**src/rtl/conv_tile_scheduler.sv**
```systemverilog
// conv_tile_scheduler: walks a layer's output-channel tiles through weight load and conv start/done handshake
module conv_tile_scheduler #(
  parameter int unsigned TILE_W = 8,
  parameter int unsigned TIMEOUT_W = 24,
  parameter logic [TIMEOUT_W-1:0] TIMEOUT_CYCLES = 24'hFFFFFF
) (
  input  logic              clk,
  input  logic              rst_n,
  input  logic              desc_valid,
  output logic              desc_ready,
  input  logic [15:0]       desc_width_strips,
  input  logic [15:0]       desc_height,
  input  logic [TILE_W:0]   desc_num_tiles,
  input  logic              desc_last,
  output logic              wt_req,
  output logic [TILE_W-1:0] wt_tile_idx,
  input  logic              wt_ack,
  output logic              conv_start,
  output logic [15:0]       conv_img_width_strips,
  output logic [15:0]       conv_img_height,
  input  logic              conv_done,
  output logic [TILE_W-1:0] cur_tile,
  output logic              busy,
  output logic              layer_done,
  output logic              net_done,
  output logic              err_desc,
  output logic              err_timeout
);
  typedef enum logic [2:0] {S_IDLE, S_WT, S_START, S_RUN, S_REL} state_t;
  localparam logic [TIMEOUT_W-1:0] WD_LAST = TIMEOUT_CYCLES - TIMEOUT_W'(1);
  state_t              state_q, state_d;
  logic [TILE_W-1:0]   cur_tile_q, cur_tile_d;
  logic [TILE_W:0]     num_tiles_q, num_tiles_d;
  logic                last_q, last_d;
  logic [15:0]         width_q, width_d, height_q, height_d;
  logic [TIMEOUT_W-1:0] wdog_q, wdog_d;
  logic                layer_done_d, net_done_d, err_desc_d, err_timeout_d;
  logic                desc_ready_q, wt_req_q, conv_start_q, busy_q;
  logic                layer_done_q, net_done_q, err_desc_q, err_timeout_q;
  logic                desc_ok, tile_last;
  assign desc_ok   = |desc_width_strips && |desc_height && |desc_num_tiles;
  assign tile_last = {1'b0, cur_tile_q} == num_tiles_q - (TILE_W+1)'(1);
  assign desc_ready            = desc_ready_q;
  assign wt_req                = wt_req_q;
  assign wt_tile_idx           = cur_tile_q;
  assign cur_tile              = cur_tile_q;
  assign conv_start            = conv_start_q;
  assign conv_img_width_strips = width_q;
  assign conv_img_height       = height_q;
  assign busy                  = busy_q;
  assign layer_done            = layer_done_q;
  assign net_done              = net_done_q;
  assign err_desc              = err_desc_q;
  assign err_timeout           = err_timeout_q;
  // next-state: descriptor latch, tile sequencing and watchdog abort
  always_comb begin
    state_d       = state_q;
    cur_tile_d    = cur_tile_q;
    num_tiles_d   = num_tiles_q;
    last_d        = last_q;
    width_d       = width_q;
    height_d      = height_q;
    wdog_d        = wdog_q;
    layer_done_d  = 1'b0;
    net_done_d    = 1'b0;
    err_desc_d    = 1'b0;
    err_timeout_d = 1'b0;
    case (state_q)
      S_IDLE: if (desc_valid && desc_ready_q) begin
        err_desc_d = !desc_ok;
        if (desc_ok) begin
          width_d     = desc_width_strips;
          height_d    = desc_height;
          num_tiles_d = desc_num_tiles;
          last_d      = desc_last;
          cur_tile_d  = '0;
          state_d     = S_WT;
        end
      end
      S_WT: state_d = (wt_req_q && wt_ack) ? S_START : S_WT;
      S_START: begin
        wdog_d  = '0;
        state_d = S_RUN;
      end
      S_RUN: begin
        wdog_d = &wdog_q ? wdog_q : wdog_q + TIMEOUT_W'(1);
        if (conv_done) state_d = S_REL;
        else if (TIMEOUT_CYCLES != '0 && wdog_q == WD_LAST) begin
          err_timeout_d = 1'b1;
          state_d       = S_IDLE;
        end
      end
      S_REL: if (!conv_done) begin
        layer_done_d = tile_last;
        net_done_d   = tile_last && last_q;
        cur_tile_d   = tile_last ? cur_tile_q : cur_tile_q + TILE_W'(1);
        state_d      = tile_last ? S_IDLE : S_WT;
      end
      default: state_d = S_IDLE;
    endcase
  end
  // state, latched descriptor and registered outputs
  always_ff @(posedge clk or negedge rst_n) begin
    if (!rst_n) begin
      state_q       <= S_IDLE;
      cur_tile_q    <= '0;
      num_tiles_q   <= '0;
      last_q        <= 1'b0;
      width_q       <= '0;
      height_q      <= '0;
      wdog_q        <= '0;
      desc_ready_q  <= 1'b0;
      wt_req_q      <= 1'b0;
      conv_start_q  <= 1'b0;
      busy_q        <= 1'b0;
      layer_done_q  <= 1'b0;
      net_done_q    <= 1'b0;
      err_desc_q    <= 1'b0;
      err_timeout_q <= 1'b0;
    end else begin
      state_q       <= state_d;
      cur_tile_q    <= cur_tile_d;
      num_tiles_q   <= num_tiles_d;
      last_q        <= last_d;
      width_q       <= width_d;
      height_q      <= height_d;
      wdog_q        <= wdog_d;
      desc_ready_q  <= state_d == S_IDLE;
      wt_req_q      <= state_d == S_WT;
      conv_start_q  <= state_d == S_RUN;
      busy_q        <= state_d != S_IDLE;
      layer_done_q  <= layer_done_d;
      net_done_q    <= net_done_d;
      err_desc_q    <= err_desc_d;
      err_timeout_q <= err_timeout_d;
    end
  end
endmodule

```
**config.mk**
```make
export PLATFORM = ihp-sg13g2
export DESIGN_NAME = conv_tile_scheduler
export DESIGN_NICKNAME = d
export VERILOG_FILES = /design/src/rtl/conv_tile_scheduler.sv
export SDC_FILE = /design/constraint.sdc
export NUM_CORES = 1
export LEC_CHECK = 0
export CORE_ASPECT_RATIO = 0.7
export CORE_UTILIZATION = 25
export DETAILED_ROUTE_END_ITERATION = 12
export DONT_BUFFER_PORTS = 1
export GPL_TIMING_DRIVEN = 0
export HOLD_SLACK_MARGIN = 0.06
export PLACE_DENSITY = 0.4
export SETUP_SLACK_MARGIN = 0.2
export SLEW_MARGIN = 0
export SYNTH_ARGS = -nofsm -noshare
export SYNTH_HDL_FRONTEND = slang
export SYNTH_SLANG_ARGS = --single-unit
```
**constraint.sdc**
```tcl
create_clock -name clk -period 2.55 [get_ports clk]
set_clock_uncertainty 0.05 [all_clocks]
set_input_delay 0.1275 -clock clk [delete_from_list [all_inputs] [get_ports clk]]
set_output_delay 0.1275 -clock clk [all_outputs]
set_load 0.05 [all_outputs]
```
**ihp-sg13g2_excerpts/config.mk**
```make
# Excerpt of ihp-sg13g2/config.mk
# A value set with ?= is a default, which the design's own settings replace.
export DONT_USE_CELLS += \
sg13g2_lgcp_1 \
sg13g2_sighold \
sg13g2_slgcp_1 \
sg13g2_dfrbp_2
export CORE_MARGIN ?= 17.5
export PLACE_DENSITY ?= 0.65
export MIN_ROUTING_LAYER    ?= Metal2
export MAX_ROUTING_LAYER    ?= Metal5
```
**ihp-sg13g2_excerpts/tech.lef**
```lef
# Excerpt of ihp-sg13g2/lef/sg13g2_tech.lef
LAYER Metal1
  TYPE ROUTING ;
  DIRECTION HORIZONTAL ;
  PITCH 0.42 ;
  WIDTH 0.16 ;
END Metal1
LAYER Metal2
  TYPE ROUTING ;
  DIRECTION VERTICAL ;
  PITCH 0.48 ;
  WIDTH 0.20 ;
END Metal2
LAYER Metal3
  TYPE ROUTING ;
  DIRECTION HORIZONTAL ;
  PITCH 0.42 ;
  WIDTH 0.20 ;
END Metal3
LAYER Metal4
  TYPE ROUTING ;
  DIRECTION VERTICAL ;
  PITCH 0.48 ;
  WIDTH 0.20 ;
END Metal4
LAYER Metal5
  TYPE ROUTING ;
  DIRECTION HORIZONTAL ;
  PITCH 0.42 ;
  WIDTH 0.20 ;
END Metal5
# Excerpt of ihp-sg13g2/lef/sg13g2_stdcell.lef
SITE CoreSite
  CLASS CORE ;
  SIZE 0.48 BY 3.78 ;
END CoreSite
```
**ihp-sg13g2_excerpts/setRC.tcl**
```tcl
# Excerpt of ihp-sg13g2/setRC.tcl
# Resistance in kohm and capacitance in pF, per um of wire. Final timing uses extracted values instead.
set_layer_rc -layer Metal2 -resistance 2.53519E-03 -capacitance 1.69121E-04
set_layer_rc -layer Metal3 -resistance 1.54329E-03 -capacitance 1.82832E-04
set_layer_rc -layer Metal4 -resistance 6.31424E-04 -capacitance 1.66454E-04
set_layer_rc -layer Metal5 -resistance 6.84051E-04 -capacitance 8.57431E-05
set_wire_rc -signal -resistance 2.07259E-03 -capacitance 1.73072E-04
set_wire_rc -clock -resistance 2.48603E-03 -capacitance 1.44812E-04
```
**ihp-sg13g2_excerpts/cells.lib**
```liberty
/* An excerpt, not the whole library; the values are those that the flow read. It holds, for a
   selection of cell families, the type with the most instances after synthesis of run 1. It also
   covers part of the worst setup path after layout of run 1. Some of that path's arcs have their
   delay table, in full. Where several tables fit an arc's edges, the slowest sets its delay; tables
   that set no delay on this path are left out. Further tables are examples, with their first few
   index points only. Other cells, attributes and tables are omitted. */
/* ihp-sg13g2/lib/sg13g2_stdcell_typ_1p20V_25C.lib */
library (sg13g2_stdcell_typ_1p20V_25C) {
  delay_model : table_lookup;
  capacitive_load_unit (1,pf);
  leakage_power_unit : "1pW";
  time_unit : "1ns";
  voltage_unit : "1V";
  nom_temperature : 25;
  nom_voltage : 1.2;
  operating_conditions (sg13g2_stdcell_typ_1p20V_25C) {
    process : 1;
    temperature : 25;
    voltage : 1.2;
  }
  power_lut_template (POWER_7x7ds1) {
    variable_1 : input_transition_time;
    variable_2 : total_output_net_capacitance;
  }
  lu_table_template (TIMING_DELAY_7x7ds1) {
    variable_1 : input_net_transition;
    variable_2 : total_output_net_capacitance;
  }
  power_lut_template (passive_POWER_7x1ds1) {
    variable_1 : input_transition_time;
  }
  cell (sg13g2_a221oi_1) {
    area : 14.5152;
    pin (Y) {
      direction : "output";
      function : "!((A1*A2)+(B1*B2)+C1)";
      timing () {
        related_pin : "A1";
        timing_sense : negative_unate;
        timing_type : combinational;
        when : "(A2 * B1 * !B2 * !C1)";
        cell_rise (TIMING_DELAY_7x7ds1) {
          index_1 ("0.0186, 0.0966, 0.174, 0.3294, 0.6408, 1.263, 2.5074");
          index_2 ("0.001, 0.0234, 0.039, 0.0648, 0.108, 0.18, 0.3");
          values ( \
            "0.10679, 0.30735, 0.444921, 0.671691, 1.05128, 1.68375, 2.7378", \
            "0.135137, 0.3378, 0.475713, 0.703604, 1.08316, 1.71695, 2.77014", \
            "0.154811, 0.360753, 0.498959, 0.72667, 1.1073, 1.73988, 2.79421", \
            "0.183059, 0.401952, 0.541986, 0.770378, 1.15091, 1.784, 2.83895", \
            "0.219355, 0.471195, 0.61993, 0.854234, 1.2376, 1.87153, 2.92674", \
            "0.256057, 0.574737, 0.74316, 0.998888, 1.39894, 2.04265, 3.09675", \
            "0.29415, 0.717137, 0.92849, 1.22462, 1.67253, 2.3567, 3.43885" \
          );
        }
      }
    }
    pin (A1) {
      direction : "input";
      capacitance : 0.00296655;
    }
    pin (A2) {
      direction : "input";
      capacitance : 0.00300247;
    }
    pin (B1) {
      direction : "input";
      capacitance : 0.00292453;
    }
    pin (B2) {
      direction : "input";
      capacitance : 0.00302059;
    }
    pin (C1) {
      direction : "input";
      capacitance : 0.0028559;
    }
  }
  cell (sg13g2_and2_1) {
    area : 9.072;
    pin (X) {
      direction : "output";
      function : "(A*B)";
      timing () {
        related_pin : "B";
        timing_sense : positive_unate;
        timing_type : combinational;
        cell_rise (TIMING_DELAY_7x7ds1) {
          index_1 ("0.0186, 0.0966, 0.174, 0.3294, 0.6408, 1.263, 2.5074");
          index_2 ("0.001, 0.0234, 0.039, 0.0648, 0.108, 0.18, 0.3");
          values ( \
            "0.0708644, 0.139707, 0.183297, 0.254913, 0.374553, 0.573992, 0.906072", \
            "0.101782, 0.171414, 0.21506, 0.286705, 0.406499, 0.60576, 0.938076", \
            "0.12286, 0.19369, 0.237393, 0.309169, 0.428788, 0.628273, 0.960245", \
            "0.153264, 0.226618, 0.270243, 0.341977, 0.461873, 0.661303, 0.993491", \
            "0.194895, 0.275986, 0.319144, 0.390797, 0.510158, 0.709518, 1.04161", \
            "0.249501, 0.343695, 0.388548, 0.460117, 0.57928, 0.778562, 1.11102", \
            "0.321032, 0.436225, 0.485923, 0.559083, 0.679413, 0.879465, 1.2122" \
          );
        }
      }
    }
    pin (A) {
      direction : "input";
      capacitance : 0.00254256;
    }
    pin (B) {
      direction : "input";
      capacitance : 0.00253612;
    }
  }
  cell (sg13g2_dfrbpq_1) {
    area : 48.9888;
    cell_leakage_power : 510.516;
    pin (Q) {
      direction : "output";
      function : "IQ";
    }
    pin (CLK) {
      direction : "input";
      capacitance : 0.00276968;
      internal_power () {
        rise_power (passive_POWER_7x1ds1) {
          index_1 ("0.0186, 0.0966");
          values ( \
            "0.0110468, 0.0106605" \
          );
        }
      }
    }
    pin (D) {
      direction : "input";
      capacitance : 0.00141962;
    }
    pin (RESET_B) {
      direction : "input";
      capacitance : 0.00508666;
    }
    ff (IQ,IQN) {
      clear : "RESET_B'";
      clocked_on : "CLK";
      next_state : "D";
    }
  }
  cell (sg13g2_mux2_1) {
    area : 18.144;
    cell_leakage_power : 246.339;
    pin (X) {
      direction : "output";
      function : "(!S*A0)+(S*A1)";
      internal_power () {
        related_pin : "S";
        rise_power (POWER_7x7ds1) {
          index_1 ("0.0186, 0.0966, 0.174");
          index_2 ("0.001, 0.0234");
          values ( \
            "0.00907677, 0.00945737", \
            "0.00898543, 0.00934673", \
            "0.00895423, 0.00924473" \
          );
        }
      }
    }
    pin (A0) {
      direction : "input";
      capacitance : 0.00278055;
    }
    pin (A1) {
      direction : "input";
      capacitance : 0.00288461;
    }
    pin (S) {
      direction : "input";
      capacitance : 0.00505031;
    }
  }
  cell (sg13g2_nand2_1) {
    area : 7.2576;
    cell_leakage_power : 81.2456;
    pin (Y) {
      direction : "output";
      function : "!(A*B)";
    }
    pin (A) {
      direction : "input";
      capacitance : 0.00288593;
    }
    pin (B) {
      direction : "input";
      capacitance : 0.00297812;
    }
  }
  cell (sg13g2_nand2b_1) {
    area : 9.072;
    pin (Y) {
      direction : "output";
      function : "!(!A_N*B)";
      timing () {
        related_pin : "A_N";
        timing_sense : positive_unate;
        timing_type : combinational;
        cell_fall (TIMING_DELAY_7x7ds1) {
          index_1 ("0.0186, 0.0966, 0.174, 0.3294, 0.6408, 1.263, 2.5074");
          index_2 ("0.001, 0.0234, 0.039, 0.0648, 0.108, 0.18, 0.3");
          values ( \
            "0.0626503, 0.158686, 0.222765, 0.32854, 0.505194, 0.799829, 1.29049", \
            "0.0948581, 0.191487, 0.25572, 0.361616, 0.538731, 0.83314, 1.32399", \
            "0.11484, 0.211766, 0.276001, 0.381948, 0.558875, 0.853438, 1.34449", \
            "0.142651, 0.240671, 0.305152, 0.411212, 0.588038, 0.882696, 1.37386", \
            "0.179495, 0.280579, 0.34457, 0.450354, 0.627321, 0.922105, 1.41301", \
            "0.224471, 0.333789, 0.397423, 0.502937, 0.67897, 0.973889, 1.46451", \
            "0.27708, 0.403655, 0.467955, 0.573956, 0.750569, 1.04411, 1.53455" \
          );
        }
      }
    }
    pin (A_N) {
      direction : "input";
      capacitance : 0.00224218;
    }
    pin (B) {
      direction : "input";
      capacitance : 0.00302537;
    }
  }
  cell (sg13g2_nor2_1) {
    area : 7.2576;
    cell_leakage_power : 82.9235;
    pin (Y) {
      direction : "output";
      function : "!(A+B)";
    }
    pin (A) {
      direction : "input";
      capacitance : 0.00304068;
    }
    pin (B) {
      direction : "input";
      capacitance : 0.00291906;
    }
  }
}
```
Yosys cells after proc, flatten, opt, wreduce, memory -nomap -nowiden
Index checks and enable logic that the tools add are counted.
- flip-flop bits (word level): 85
- output and inout port bits: 56
- bits of input ports: 47
- logic and storage cells: 73
- muxes and demuxes: 24
- eq/ne operators: 13
- reductions and logical operators: 18
- add/sub/neg operators: 3
- operator list (operator ; number):
    24-bit one-hot mux with 2 select lines ; 1
    8-bit two-way mux ; 4
    16-bit OR reduction ; 2
    24-bit by 1-bit adder with 24-bit output (second input constant) ; 1
    24-bit == test (second input constant) ; 1
    24-bit two-way mux ; 1
    24-bit AND reduction ; 1
    8-bit one-hot mux with 2 select lines ; 1
    3-bit two-way mux ; 5
    3-bit one-hot mux with 5 select lines ; 1
    1-bit two-way mux ; 10
    2-bit != test (second input constant) ; 5
    3-bit by 2-bit == test with 1-bit output (second input constant) ; 3
    8-bit by 9-bit == test with 1-bit output ; 1
    9-bit OR reduction ; 1
    9-bit by 1-bit subtractor with 9-bit output (second input constant) ; 1
    8-bit by 1-bit adder with 8-bit output (second input constant) ; 1
    3-bit by 1-bit == test with 1-bit output (second input constant) ; 2
    3-bit logical NOT ; 2
    1-bit logical AND ; 5
    5-bit AND reduction ; 1
    2-bit nonzero test ; 2
    3-bit == test (second input constant) ; 1
    3-bit AND reduction ; 1
    other kinds (4) ; 4

Logic depth before layout (Yosys ltp)
Gate-level depths: netlist of run 1.
- depth after elaboration: 7
- gate-level depth with buffers: 9
- gate-level depth less buffers: 7

Worst setup path after synthesis of run 1
No wires, ideal clock.
- path kind: register to register
- start point: register cur_tile_q[2] (netlist: cur_tile[2])
- end point: register state_q[0]
- setup time: 0.124 ns
- setup slack: 1.085 ns
- data required time: 2.376 ns
- period minus slack after synthesis: 1.465 ns
- path buffers: 2
- stages on the path, launching flop included: 10
- data arrival time: 1.291 ns
- cells stage by stage: dfrbpq_1 -> nand2b_1 -> nand4_1 -> nor2b_1 -> a221oi_1 -> and2_1 -> buf_4 -> buf_16 -> o21ai_1 -> nand2b_1
- cells in the longest elaborated chain, start to end: 4
- ends and longest elaborated chain (what ; line ; RTL):
    from (decl) ; 32 ; logic [TILE_W-1:0] cur_tile_q, cur_tile_d;
    from (signal assigned) ; 122 ; cur_tile_q <= cur_tile_d;
    8-bit by 9-bit == test with 1-bit output ; 42 ; assign tile_last = {1'b0, cur_tile_q} == num_tiles_q - (TILE_W+1)'(1);
    1-bit two-way mux ; 97 ; state_d = tile_last ? S_IDLE : S_WT;
    3-bit two-way mux ; 93 ; S_REL: if (!conv_done) begin
    3-bit one-hot mux with 5 select lines ; 68 ; case (state_q)
    via state_d[0] ; 31 ; state_t state_q, state_d;
    to (signal assigned) ; 121 ; state_q <= state_d;
    to (decl) ; 31 ;
The timed path passes the listed nets, and every way through them passes these cells.
A chain may end at the register's enable or synchronous reset.

Final worst setup path of run 1
Same ends and word-level chain as after synthesis.

Cells and area after synthesis of run 1, for the excerpt's cell types
- cells by type (library cell ; number ; area of all instances (µm²)):
    dfrbpq_1 ; 85 ; 4164.0
    mux2_1 ; 46 ; 834.6
    nor2_1 ; 35 ; 254.0
    nand2_1 ; 27 ; 196.0
    and2_1 ; 19 ; 172.4
    a221oi_1 ; 5 ; 72.6
    nand2b_1 ; 4 ; 36.3
    types not in the excerpt (26) ; 169 ; 1792.6
    all cells ; 390 ; 7522.5

Worst setup path after layout of run 1, arc by arc
Extracted parasitics: loads include the wires, and delays are computed at the effective capacitance, not at the whole load.
- path kind: register to register
- launch clock arrival: 0.2888 ns
- arc by arc (library cell ; arc ; edges ; input wire delay (ns) ; input slew (ns) ; fanout ; output load (pF) ; arc delay (ns) ; output arrival (ns)):
    dfrbpq_1 ; CLK to Q ; rise to rise ; 0.0000 ; 0.0301 ; 3 ; 0.0680 ; 0.3496 ; 0.6383
    buf_1 ; A to X ; rise to rise ; 0.0004 ; 0.2789 ; 8 ; 0.0329 ; 0.2186 ; 0.8573
    nand2b_1 ; A_N to Y ; rise to rise ; 0.0005 ; 0.1409 ; 3 ; 0.0129 ; 0.1328 ; 0.9906
    nand4_1 ; C to Y ; rise to fall ; 0.0001 ; 0.0755 ; 1 ; 0.0035 ; 0.1180 ; 1.1087
    nor2b_1 ; B_N to Y ; fall to fall ; 0.0000 ; 0.0881 ; 1 ; 0.0092 ; 0.1087 ; 1.2175
    a221oi_1 ; A1 to Y ; fall to rise ; 0.0001 ; 0.0553 ; 2 ; 0.0092 ; 0.1935 ; 1.4111
    and2_1 ; B to X ; rise to rise ; 0.0001 ; 0.1776 ; 1 ; 0.0052 ; 0.1369 ; 1.5481
    buf_4 ; A to X ; rise to rise ; 0.0000 ; 0.0375 ; 7 ; 0.0485 ; 0.1196 ; 1.6677
    buf_16 ; A to X ; rise to rise ; 0.0006 ; 0.0633 ; 3 ; 0.0166 ; 0.0806 ; 1.7489
    buf_1 ; A to X ; rise to rise ; 0.0000 ; 0.0203 ; 8 ; 0.0450 ; 0.1758 ; 1.9247
    o21ai_1 ; A1 to Y ; rise to fall ; 0.0005 ; 0.1881 ; 2 ; 0.0075 ; 0.1261 ; 2.0514
    nand2b_1 ; A_N to Y ; fall to fall ; 0.0001 ; 0.0785 ; 1 ; 0.0026 ; 0.0944 ; 2.1458
- data arrival time: 2.1458 ns
- data required time: 2.6654 ns
- setup slack: 0.5196 ns

==> metrics.txt, run 1 <==
RSZ-0062 raised after global routing=false; first-pass GRT wire length=24.65 mm; Ant. Diodes=0; Die Y=180.1 um; Post-Route WL=16.30 mm; Hold WS=86.38 ps; IO Port Bufs=0; post-synth cell types=33; Final period util=79.63%; # rows=38; Pre-antenna DRT Iters=4; worst skew pair latency=300 ps; Peak VDD IR=5650 uV; Tapcell Cnt=0; initial core utilization=25.31%; Setup crit start kind=flip-flop; final core utilization=31.11%; H-Tree Depth=4; Rel. slew slack=83.62%; routed len/inst=33.95 um; Fin Setup TNS=0 ps; overall power=5.506 mW; Synth Instances=390; Root Driver=buf_8; Metal2 usage=11.43%; CP endpoint kind=flip-flop; MaxCap Viol Count=0; WHS Path Cells=3; Worst EP arrival=2150 ps; status=finished with violations; post-DP HPWL=11.77 mm; Metal4 Use GR=0%; Metal3 Track Usage GR=8.776%; Final GP Congestion=0.5169; Remaining Overflow, GRT=0; clk buf depth=2; worst path required time=2670 ps; synthesized area=7523 um^2; Max FO, Critical Path=8; Fmax=0.4925 GHz; Net count, final=518; register bit total from synthesis=85; Slew @ Worst Pin=410.8 ps; initial antenna violation count=0; Power per Cell Area=595.5 nW/um^2; shortest period the worst path allows=2030 ps; Vias=3097; IO Pins=103; Leak=1345 nW; Area Growth Syn to Fin=22.91%; CTS Buf Count=17; Mean Syn Cell Area=19.29 um^2; violations in the final reports=max-fanout violations; clk sink count=85; WS Path Type=flip-flop to flip-flop; max-fanout violation count=2; chip width=242.3 um; ANT nets after route=0; share of cells above drive strength 1=5.833%; CORE AREA=29720 um^2; final hold vios=0; largest net degree at the start of global routing=86; Worst R2R Start=cur_tile[2]; vias per inst=6.452; Worst Hold Class=input pin to flip-flop; CTS tree=done; DRT iter0 DRCs=108; vias in the first global route=3392; Overall Global Routing Usage=5.001%; hold endpoint=desc_ready; Top Usage Layer GRT=Metal2; Max Slew Vio Count=0; Clock Pin Slew Worst Setup and Hold Paths=30 ps; YS warnings=1; hold path startpoint=conv_done; Post-Syn Nets=437; R2R Setup Slk=520 ps; FF-to-FF End=state_q[0]; DRC=0; sequential area share after synthesis=55.35%; setup violators final=0; reg2reg path depth=11; die area=43650 um^2
cell usage after synthesis, drive strengths merged:
library cell	number	share of area, %
dfrbpq	85	55
mux2	46	11
nor2	35	3.4
nand2	27	2.6
nand3	26	3.1
and2	19	2.3
buf	19	2.6
xor2	17	3.3
nor3	14	2.0
inv	13	0.94
nor4	12	1.9
o21ai	12	1.4
a21oi	10	1.3
and3	9	1.5
nand4	8	1.2
nor2b	7	0.84
a221oi	5	0.96
nand2b	5	0.68
or4	5	0.96
nand3b	4	0.68
or2	3	0.36
xnor2	3	0.58
and4	2	0.39
or3	2	0.34
a21o	1	0.17
a22oi	1	0.14
power breakdown:
part | internal (mW) | switching (mW) | total [mW]
combinational | 0.457 | 0.419 | 0.876
sequential | 2.42 | 0.811 | 3.23
clock | 0.951 | 0.448 | 1.40
total | 3.83 | 1.68 | 5.51
state kept, by name (all words and copies together), names as in the netlist, 3 cells and up:
register / flops
conv_img_height: 16
conv_img_width_strips: 16
cur_tile: 8
num_tiles_q: 9
state_q: 3
wdog_q: 24
routing by layer:
metal   wire [um]  part of all wire, %
Metal2       8630                   53
Metal3       7643                   47
Metal4         23                 0.14
Metal5          0                    0
cells by family after synthesis:
family / share of synthesized area, %
AOI/OAI and AO/OA: 4.003
xor gates and xnor gates: 3.859
DFF: 55.35
and+or+nand+nor: 22.19
muxes: 11.10
buffers and inverters: 3.497
layout make-up:
class | count | area, um^2
sequential | 85 | 4164
clock buffer | 17 | 749.3
multi-input combinational | 273 | 3095
buffer | 19 | 192.3
clock inverter | 11 | 59.88
fill | 1918 | 20470
inverter | 13 | 70.76
timing repair buffer | 62 | 914.5
worst max-delay path: stages, from the launching register on:
cell,delay (ps)
dfrbpq_1,350
buf_1,220
nand2b_1,130
nand4_1,120
nor2b_1,110
a221oi_1,190
and2_1,140
buf_4,120
buf_16,80
buf_1,180
o21ai_1,130
nand2b_1,90
metrics by stage:
step	cells	instance area, um^2	worst slack, ps
after floorplan	390	7523	1085
after global placement	390	7523	777.3
after detailed placement	404	7624	551.9
after CTS	478	9184	519.2
after global routing	480	9246	358.1
final	480	9246	519.6
worst max-delay path by stage:
stage                                    start                  endpoint  slack (ps)  cells after the start
after floorplan                    cur_tile[2]                state_q[0]        1090                      9
after global placement    desc_width_strips[1]  conv_img_width_strips[1]         780                      7
after detailed placement           cur_tile[2]                state_q[0]         550                     11
after CTS                          cur_tile[2]                state_q[0]         520                     11
after global routing               cur_tile[2]                state_q[0]         360                     11
final                              cur_tile[2]                state_q[0]         520                     11
cell usage in the layout (no fill, tap or decap):
cell / netlist / routed
dfrbpq_1: 85 / 85
dlygate4sd3_1: 0 / 47
mux2_1: 46 / 46
nor2_1: 35 / 35
buf_1: 15 / 29
nand2_1: 27 / 27
nand3_1: 26 / 26
inv_1: 13 / 24
and2_1: 19 / 19
buf_16: 1 / 18
xor2_1: 17 / 17
o21ai_1: 12 / 12
nor3_1: 11 / 11
nor4_1: 11 / 11
and3_1: 9 / 9
a21oi_1: 9 / 9
nand4_1: 8 / 8
nor2b_1: 7 / 7
a221oi_1: 5 / 5
or4_1: 5 / 5
nand2b_1: 4 / 4
nand3b_1: 4 / 4
nor3_2: 3 / 3
xnor2_1: 3 / 3
or2_1: 3 / 3
and4_1: 2 / 2
buf_4: 2 / 2
or3_1: 2 / 2
buf_2: 1 / 1
a22oi_1: 1 / 1
nand2b_2: 1 / 1
a21o_1: 1 / 1
nor4_2: 1 / 1
a21oi_2: 1 / 1
buf_8: 0 / 1
repair_timing:
item | 4_1_cts | 5_1_grt
resized for setup | 0 | 0
hold endpoints to repair | 137 | 85
setup buffers | 0 | 0
hold buffers | 46 | 2
Note: power is estimated with default switching activity, not from simulation.
==> run 2: changes to the inputs <==
Settings changed: PLACE_DENSITY 0.4 to 0.41.
Clock period 2.55 ns to 1.8 ns, I/O delays scaled along.
==> metrics.txt, run 2 (synthesis results as in run 1) <==
status=finished with violations (unchanged); violations in the final reports=max-fanout violations (unchanged); fillers=1911 (was 1918); Worst Hold Class=input pin to flip-flop (unchanged); die area=43650 um^2 (unchanged); CTS Buf Count=17 (unchanged); Metal3 Routed Length=8.440 mm (was 7.643 mm); vias in the first global route=3496 (was 3392); largest net degree at the start of global routing=86 (unchanged); Clock Pin Slew Worst Setup and Hold Paths=30 ps (about the same); ANT nets after route=0 (unchanged); DRT iter0 DRCs=151 (was 108); H-Tree Depth=4 (unchanged); shortest period the worst path allows=1730 ps (was 2030 ps); WS Path Type=flip-flop to flip-flop (unchanged); Metal2 wire length=8.571 mm (was 8.630 mm); Setup crit start kind=flip-flop (unchanged); DRC=0 (unchanged); Peak VDD IR=6134 uV (was 5650 uV); Fmax=0.5780 GHz (was 0.4925 GHz); Max Slew Vio Count=0 (unchanged); commonest non-fill, non-tap cell in the layout=dfrbpq_1 (unchanged); worst path cell trace=nand2b_1 > buf_1 > buf_2 > buf_1 > buf_1 > buf_1 > buf_1 > buf_1 > buf_2 > buf_2 > buf_1 > buf_1 > buf_1 > buf_1 > buf_1 > or3_1 > o21ai_1 (was buf_1 > nand2b_1 > nand4_1 > nor2b_1 > a221oi_1 > and2_1 > buf_4 > buf_16 > buf_1 > o21ai_1 > nand2b_1); setup violators final=0 (unchanged); RSZ-0062 raised after global routing=true (was false); clk sink count=85 (unchanged); chip width=242.3 um (unchanged); Ant. Diodes=0 (unchanged); commonest non-fill, non-tap cells in the layout=78 x dfrbpq_1, 46 x mux2_1, 46 x dlygate4sd3_1, 33 x nor2_1, 32 x buf_1 (was 85 x dfrbpq_1, 47 x dlygate4sd3_1, 46 x mux2_1, 35 x nor2_1, 29 x buf_1); Leak=1326 nW (was 1345 nW); Final WS setup=69.87 ps (was 519.6 ps); Tapcell Cnt=0 (unchanged); Post-Route WL=17.09 mm (was 16.30 mm); multi-input logic area=3135 um^2 (was 3095 um^2); cell mode on critical path=buf_1; first-pass GRT wire length=25.80 mm (was 24.65 mm); number of flip-flops in the largest register=24 (unchanged); IO Port Bufs=0 (unchanged); max-fanout violation count=2 (unchanged); Top reg by flops=wdog_q (unchanged); Remaining Overflow, GRT=0 (unchanged); # rows=38 (unchanged); Vias=3160 (was 3097); CTS tree=done (unchanged); Register Area=4177 um^2 (was 4164 um^2); IO Pins=103 (unchanged); post-DP HPWL=11.94 mm (was 11.77 mm); Worst EP arrival=1860 ps (was 2150 ps); Max FO, Critical Path=7 (was 8); CP endpoint kind=flip-flop (unchanged); top sig layer=Metal4 (unchanged); initial core utilization=25.31% (unchanged); overall power=8.014 mW (was 5.506 mW); worst path required time=1930 ps (was 2670 ps); Crit-path slowest cell=dfrbpq_2 (was dfrbpq_1); Power per Cell Area=833.6 nW/um^2 (was 595.5 nW/um^2); final hold vios=0 (unchanged); Worst path max stage delay=280 ps (was 350 ps); Root Driver=buf_8 (unchanged); Area Growth Syn to Fin=27.79% (was 22.91%); vias per inst=6.282 (was 6.452); Top delay family on crit path=buffers and inverters (unchanged); Die Y=180.1 um (unchanged); clk buf depth=2 (unchanged); Overall Global Routing Usage=5.300% (was 5.001%); share of cells above drive strength 1=12.33% (was 5.833%); Metal4 Wirelength=74 um (was 23 um); Slew @ Worst Pin=373.5 ps (was 410.8 ps); worst skew pair latency=300 ps (about the same); pre-CTS WS=-515.9 ps (was 551.9 ps); MaxCap Viol Count=0 (unchanged); CORE AREA=29720 um^2 (unchanged); Fin Setup TNS=0 ps (unchanged); Final period util=96.12% (was 79.63%); initial antenna violation count=0 (unchanged); routed len/inst=33.97 um (was 33.95 um); Final GP Congestion=0.4796 (was 0.5169); Net count, final=541 (was 518); Pre-antenna DRT Iters=4 (unchanged); CP Buf/Inv Count=14 (was 4); Rel. slew slack=85.11% (was 83.62%)
==> run 2: cell count changes in the layout (fill, tap and decap cells not counted), moves of 3 or more <==
cell / previous run / this run
buf_1: 29 / 32
buf_2: 1 / 12
nor3_2: 3 / 6
dfrbpq_2: 0 / 7
dfrbpq_1: 85 / 78
buf_4: 2 / 5
buf_8: 1 / 8
nor3_1: 11 / 8
==> run 2: final cells by class <==
cell class                      instances  share of cell area, %
Inverter                               13                 0.7361
Clock buffer                           17                  7.795
Timing Repair Buffer                   85                  12.38
Buffer                                 19                  2.397
Multi-Input combinational cell        273                  32.62
Clock inverter                         11                 0.6229
Sequential cell                        85                  43.45
==> run 2: path summary, 6_finish.rpt <==
path / start / end / slack (ps) / cells past startpoint
max in group asynchronous: rst_n / conv_img_height[10] / 1150 / 2
setup / recovery: cur_tile[1] / cur_tile[1] / 70 / 17
setup reg to reg: cur_tile[1] / cur_tile[1] / 70 / 17
hold reg to reg: last_q / net_done / 230 / 1
hold / removal: desc_width_strips[10] / err_desc / 70 / 4
min in group asynchronous: rst_n / wdog_q[13] / 470 / 2
==> run 2: routing by layer <==
metal   GRT usage (%)  up-vias
Metal1              -     1653
Metal2          11.74     1475
Metal3          9.602       32
Metal4              0        0
Metal5              0        -
==> run 2: through the flow <==
step / instance area [um^2] / std cells / utilization [%] / hold WS, ps
4_1_cts: 9446 / 501 / 31.79 / -121.1
3_5_place_dp: 7624 / 404 / 25.66 / 136.9
5_1_grt: 9613 / 503 / 32.35 / 89.34
2_1_floorplan: 7523 / 390 / - / 98.72
6_report: 9613 / 503 / 32.35 / 73.38
3_3_place_gp: 7523 / 390 / 25.31 / 136.4
==> run 2: repair_timing <==
item	CTS	global route
gates resized for setup	28	21
endpoints found under the hold margin	138	85
pin swaps	12	4
hold buffers	45	2
setup buffers	24	0
endpoints found under the setup margin	55	65
==> run 2: where the power goes <==
| part | switching (mW) | total (mW) | internal [mW] |
|---|---|---|---|
| logic | 0.663 | 1.46 | 0.797 |
| clock network | 0.646 | 2.00 | 1.35 |
| registers | 1.12 | 4.56 | 3.44 |
| total | 2.43 | 8.01 | 5.58 |
==> run 2: tightest hold or removal path, stage by stage <==
cell and delay, ps:
nor4_1 30, nand4_1 40, nand3_1 130, nor2b_1 100
==> run 3: changes to the inputs <==
Settings changed: CAP_MARGIN set to 20, CORE_ASPECT_RATIO 0.7 to 0.8.
==> metrics.txt, run 3 (synthesis results as in run 1) <==
status=finished with violations (unchanged); violations in the final reports=max-fanout violations (unchanged); chip width=228.9 um (was 242.3 um); Overall Global Routing Usage=5.227% (was 5.300%); commonest non-fill, non-tap cells in the layout=76 x dfrbpq_1, 46 x mux2_1, 46 x dlygate4sd3_1, 31 x nor2_1, 29 x buf_1 (was 78 x dfrbpq_1, 46 x mux2_1, 46 x dlygate4sd3_1, 33 x nor2_1, 32 x buf_1); ANT nets after route=0 (unchanged); hold endpoint=err_desc (unchanged); R2R Setup Slk=230 ps (was 70 ps); largest net degree at the start of global routing=86 (unchanged); Worst R2R Start=num_tiles_q[0] (was cur_tile[1]); Top reg by flops=wdog_q (unchanged); max-fanout violation count=2 (unchanged); reg2reg path depth=10 (was 17); final instance area=9595 um^2 (was 9613 um^2); first-pass GRT wire length=24.96 mm (was 25.80 mm); Top Usage Layer GRT=Metal2 (unchanged); Clock Pin Slew Worst Setup and Hold Paths=30 ps (about the same); clk buf depth=2 (unchanged); # rows=40 (was 38); Final GP Congestion=0.5729 (was 0.4796); CTS Buf Count=17 (unchanged); CTS tree=done (unchanged); Internal=5.554 mW (was 5.585 mW); Tapcell Cnt=0 (unchanged); CP endpoint kind=flip-flop (unchanged); Vias=3058 (was 3160); Worst Hold Class=input pin to flip-flop (unchanged); RSZ-0062 raised after global routing=true (unchanged); share of cells above drive strength 1=13.28% (was 12.33%); IO Pins=103 (unchanged); setup violators final=0 (unchanged); Rel. slew slack=86.01% (was 85.11%); MaxCap Viol Count=0 (unchanged); initial core utilization=25.72% (was 25.31%); WHS Path Cells=4 (unchanged); Post-Route WL=16.73 mm (was 17.09 mm); Fmax=0.6382 GHz (was 0.5780 GHz); Slew @ Worst Pin=350.8 ps (was 373.5 ps); post-DP HPWL=11.99 mm (was 11.94 mm); placed insts=404 (unchanged); worst path required time=1940 ps (was 1930 ps); FF-to-FF End=cur_tile[3] (was cur_tile[1]); Net Sw Power=2.390 mW (was 2.428 mW); CORE AREA=29250 um^2 (was 29720 um^2); Net count, final=535 (was 541); Clock Power Share=24.8% (was 24.9%); Non-Filler Instances=497 (was 503); Max Slew Vio Count=0 (unchanged); Leak=1296 nW (was 1326 nW); initial antenna violation count=0 (unchanged); hold path startpoint=desc_num_tiles[5] (was desc_width_strips[10]); Ant. Diodes=0 (unchanged); final hold vios=0 (unchanged); Comb pwr share=17.4% (was 18.2%); Power per Cell Area=828.1 nW/um^2 (was 833.6 nW/um^2); routed len/inst=33.65 um (was 33.97 um); Sw Share=30.08% (was 30.29%); DRT iter0 DRCs=74 (was 151); Max FO, Critical Path=7 (unchanged); Final period util=87.05% (was 96.12%); Metal2 usage=10.79% (was 11.74%); vias per inst=6.153 (was 6.282); vias in the first global route=3421 (was 3496); Root Driver=buf_8 (unchanged); fillers=1882 (was 1911); Pre-antenna DRT Iters=4 (unchanged); DRC=0 (unchanged); IO Port Bufs=0 (unchanged); Die Y=190.2 um (was 180.1 um); number of flip-flops in the largest register=24 (unchanged); Remaining Overflow, GRT=0 (unchanged); die area=43530 um^2 (was 43650 um^2); Area Growth Syn to Fin=27.54% (was 27.79%); worst skew pair latency=300 ps (about the same); Metal3 Track Usage GR=10.10% (was 9.602%); Worst EP arrival=1710 ps (was 1860 ps); WS Path Type=flip-flop to flip-flop (unchanged); Cell Area, Placed=7624 um^2 (unchanged); Setup crit start kind=flip-flop (unchanged); Metal4 Use GR=0% (unchanged); clk sink count=85 (unchanged); shortest period the worst path allows=1567 ps (was 1730 ps); H-Tree Depth=4 (unchanged); commonest non-fill, non-tap cell in the layout=dfrbpq_1 (unchanged); Reg power frac=57.8% (was 56.9%); Peak VDD IR=6462 uV (was 6134 uV)
==> run 3: cell count changes in the layout (fill, tap and decap cells not counted), sizes merged <==
| cell | previous run | this run |
|---|---|---|
| buf | 75 | 69 |
==> run 3: what timing repair did <==
item,CTS,global route
resized for setup,31,21
hold endpoints to repair,139,85
setup endpoints to repair,55,56
pin swaps,7,16
setup buffers,10,8
hold buffers,45,2
==> run 3: critical path: stages, from the launching register on <==
cell	delay (ps)
dfrbpq_2	220
nor3_2	130
and3_1	150
mux2_1	170
a221oi_1	180
buf_1	110
buf_1	60
buf_2	70
a21oi_2	60
mux2_1	130
a21o_1	110
==> run 3: final cells by class <==
class / instances / area (um^2) / area share (%)
Sequential cell: 85 / 4180 / 43.57
Multi-Input combinational cell: 273 / 3159 / 32.92
Timing Repair Buffer: 79 / 1161 / 12.10
Clock buffer: 17 / 749.3 / 7.810
Buffer: 19 / 214.1 / 2.231
Inverter: 13 / 70.76 / 0.7375
Clock inverter: 11 / 59.88 / 0.6241
==> run 3: worst max path at each step <==
stage / from / endpoint / slack, ps
6_report: num_tiles_q[0] / cur_tile[3] / 230
3_3_place_gp: cur_tile[0] / state_q[0] / 50
4_1_cts: cur_tile[2] / cur_tile[3] / 200
2_1_floorplan: cur_tile[2] / state_q[0] / 340
5_1_grt: cur_tile[0] / cur_tile[3] / 100
3_5_place_dp: desc_width_strips[10] / conv_img_width_strips[8] / -210
==> run 3: routing by layer <==
layer   up-vias  routed length, um
Metal2     1409               7844
Metal1     1637                  -
Metal3       12               8852
Metal5        -                  0
Metal4        0                 29
==> run 3: through the flow <==
| stage | hold WS (ps) | util (%) | setup slack (ps) | TNS (ps) | power, mW |
|---|---|---|---|---|---|
| floorplan | 98.72 | - | 335.0 | 0 | 5.362 |
| global placement | 130.2 | 25.72 | 49.47 | 0 | 5.722 |
| detailed placement | 123.2 | 26.07 | -212.5 | -6349 | 5.771 |
| CTS | -136.1 | 32.04 | 200.4 | 0 | 7.953 |
| global route | 78.16 | 32.80 | 97.14 | 0 | 8.308 |
| finish | 42.68 | 32.80 | 233.2 | 0 | 7.945 |
==> run 3: power by group through the flow <==
stage	combinational [mW]	clock (mW)	sequential, mW
floorplan	0.931	0	4.43
global placement	1.08	0	4.65
detailed placement	1.16	0	4.61
CTS	1.30	2.02	4.62
global route	1.51	2.11	4.69
finish	1.38	1.97	4.59
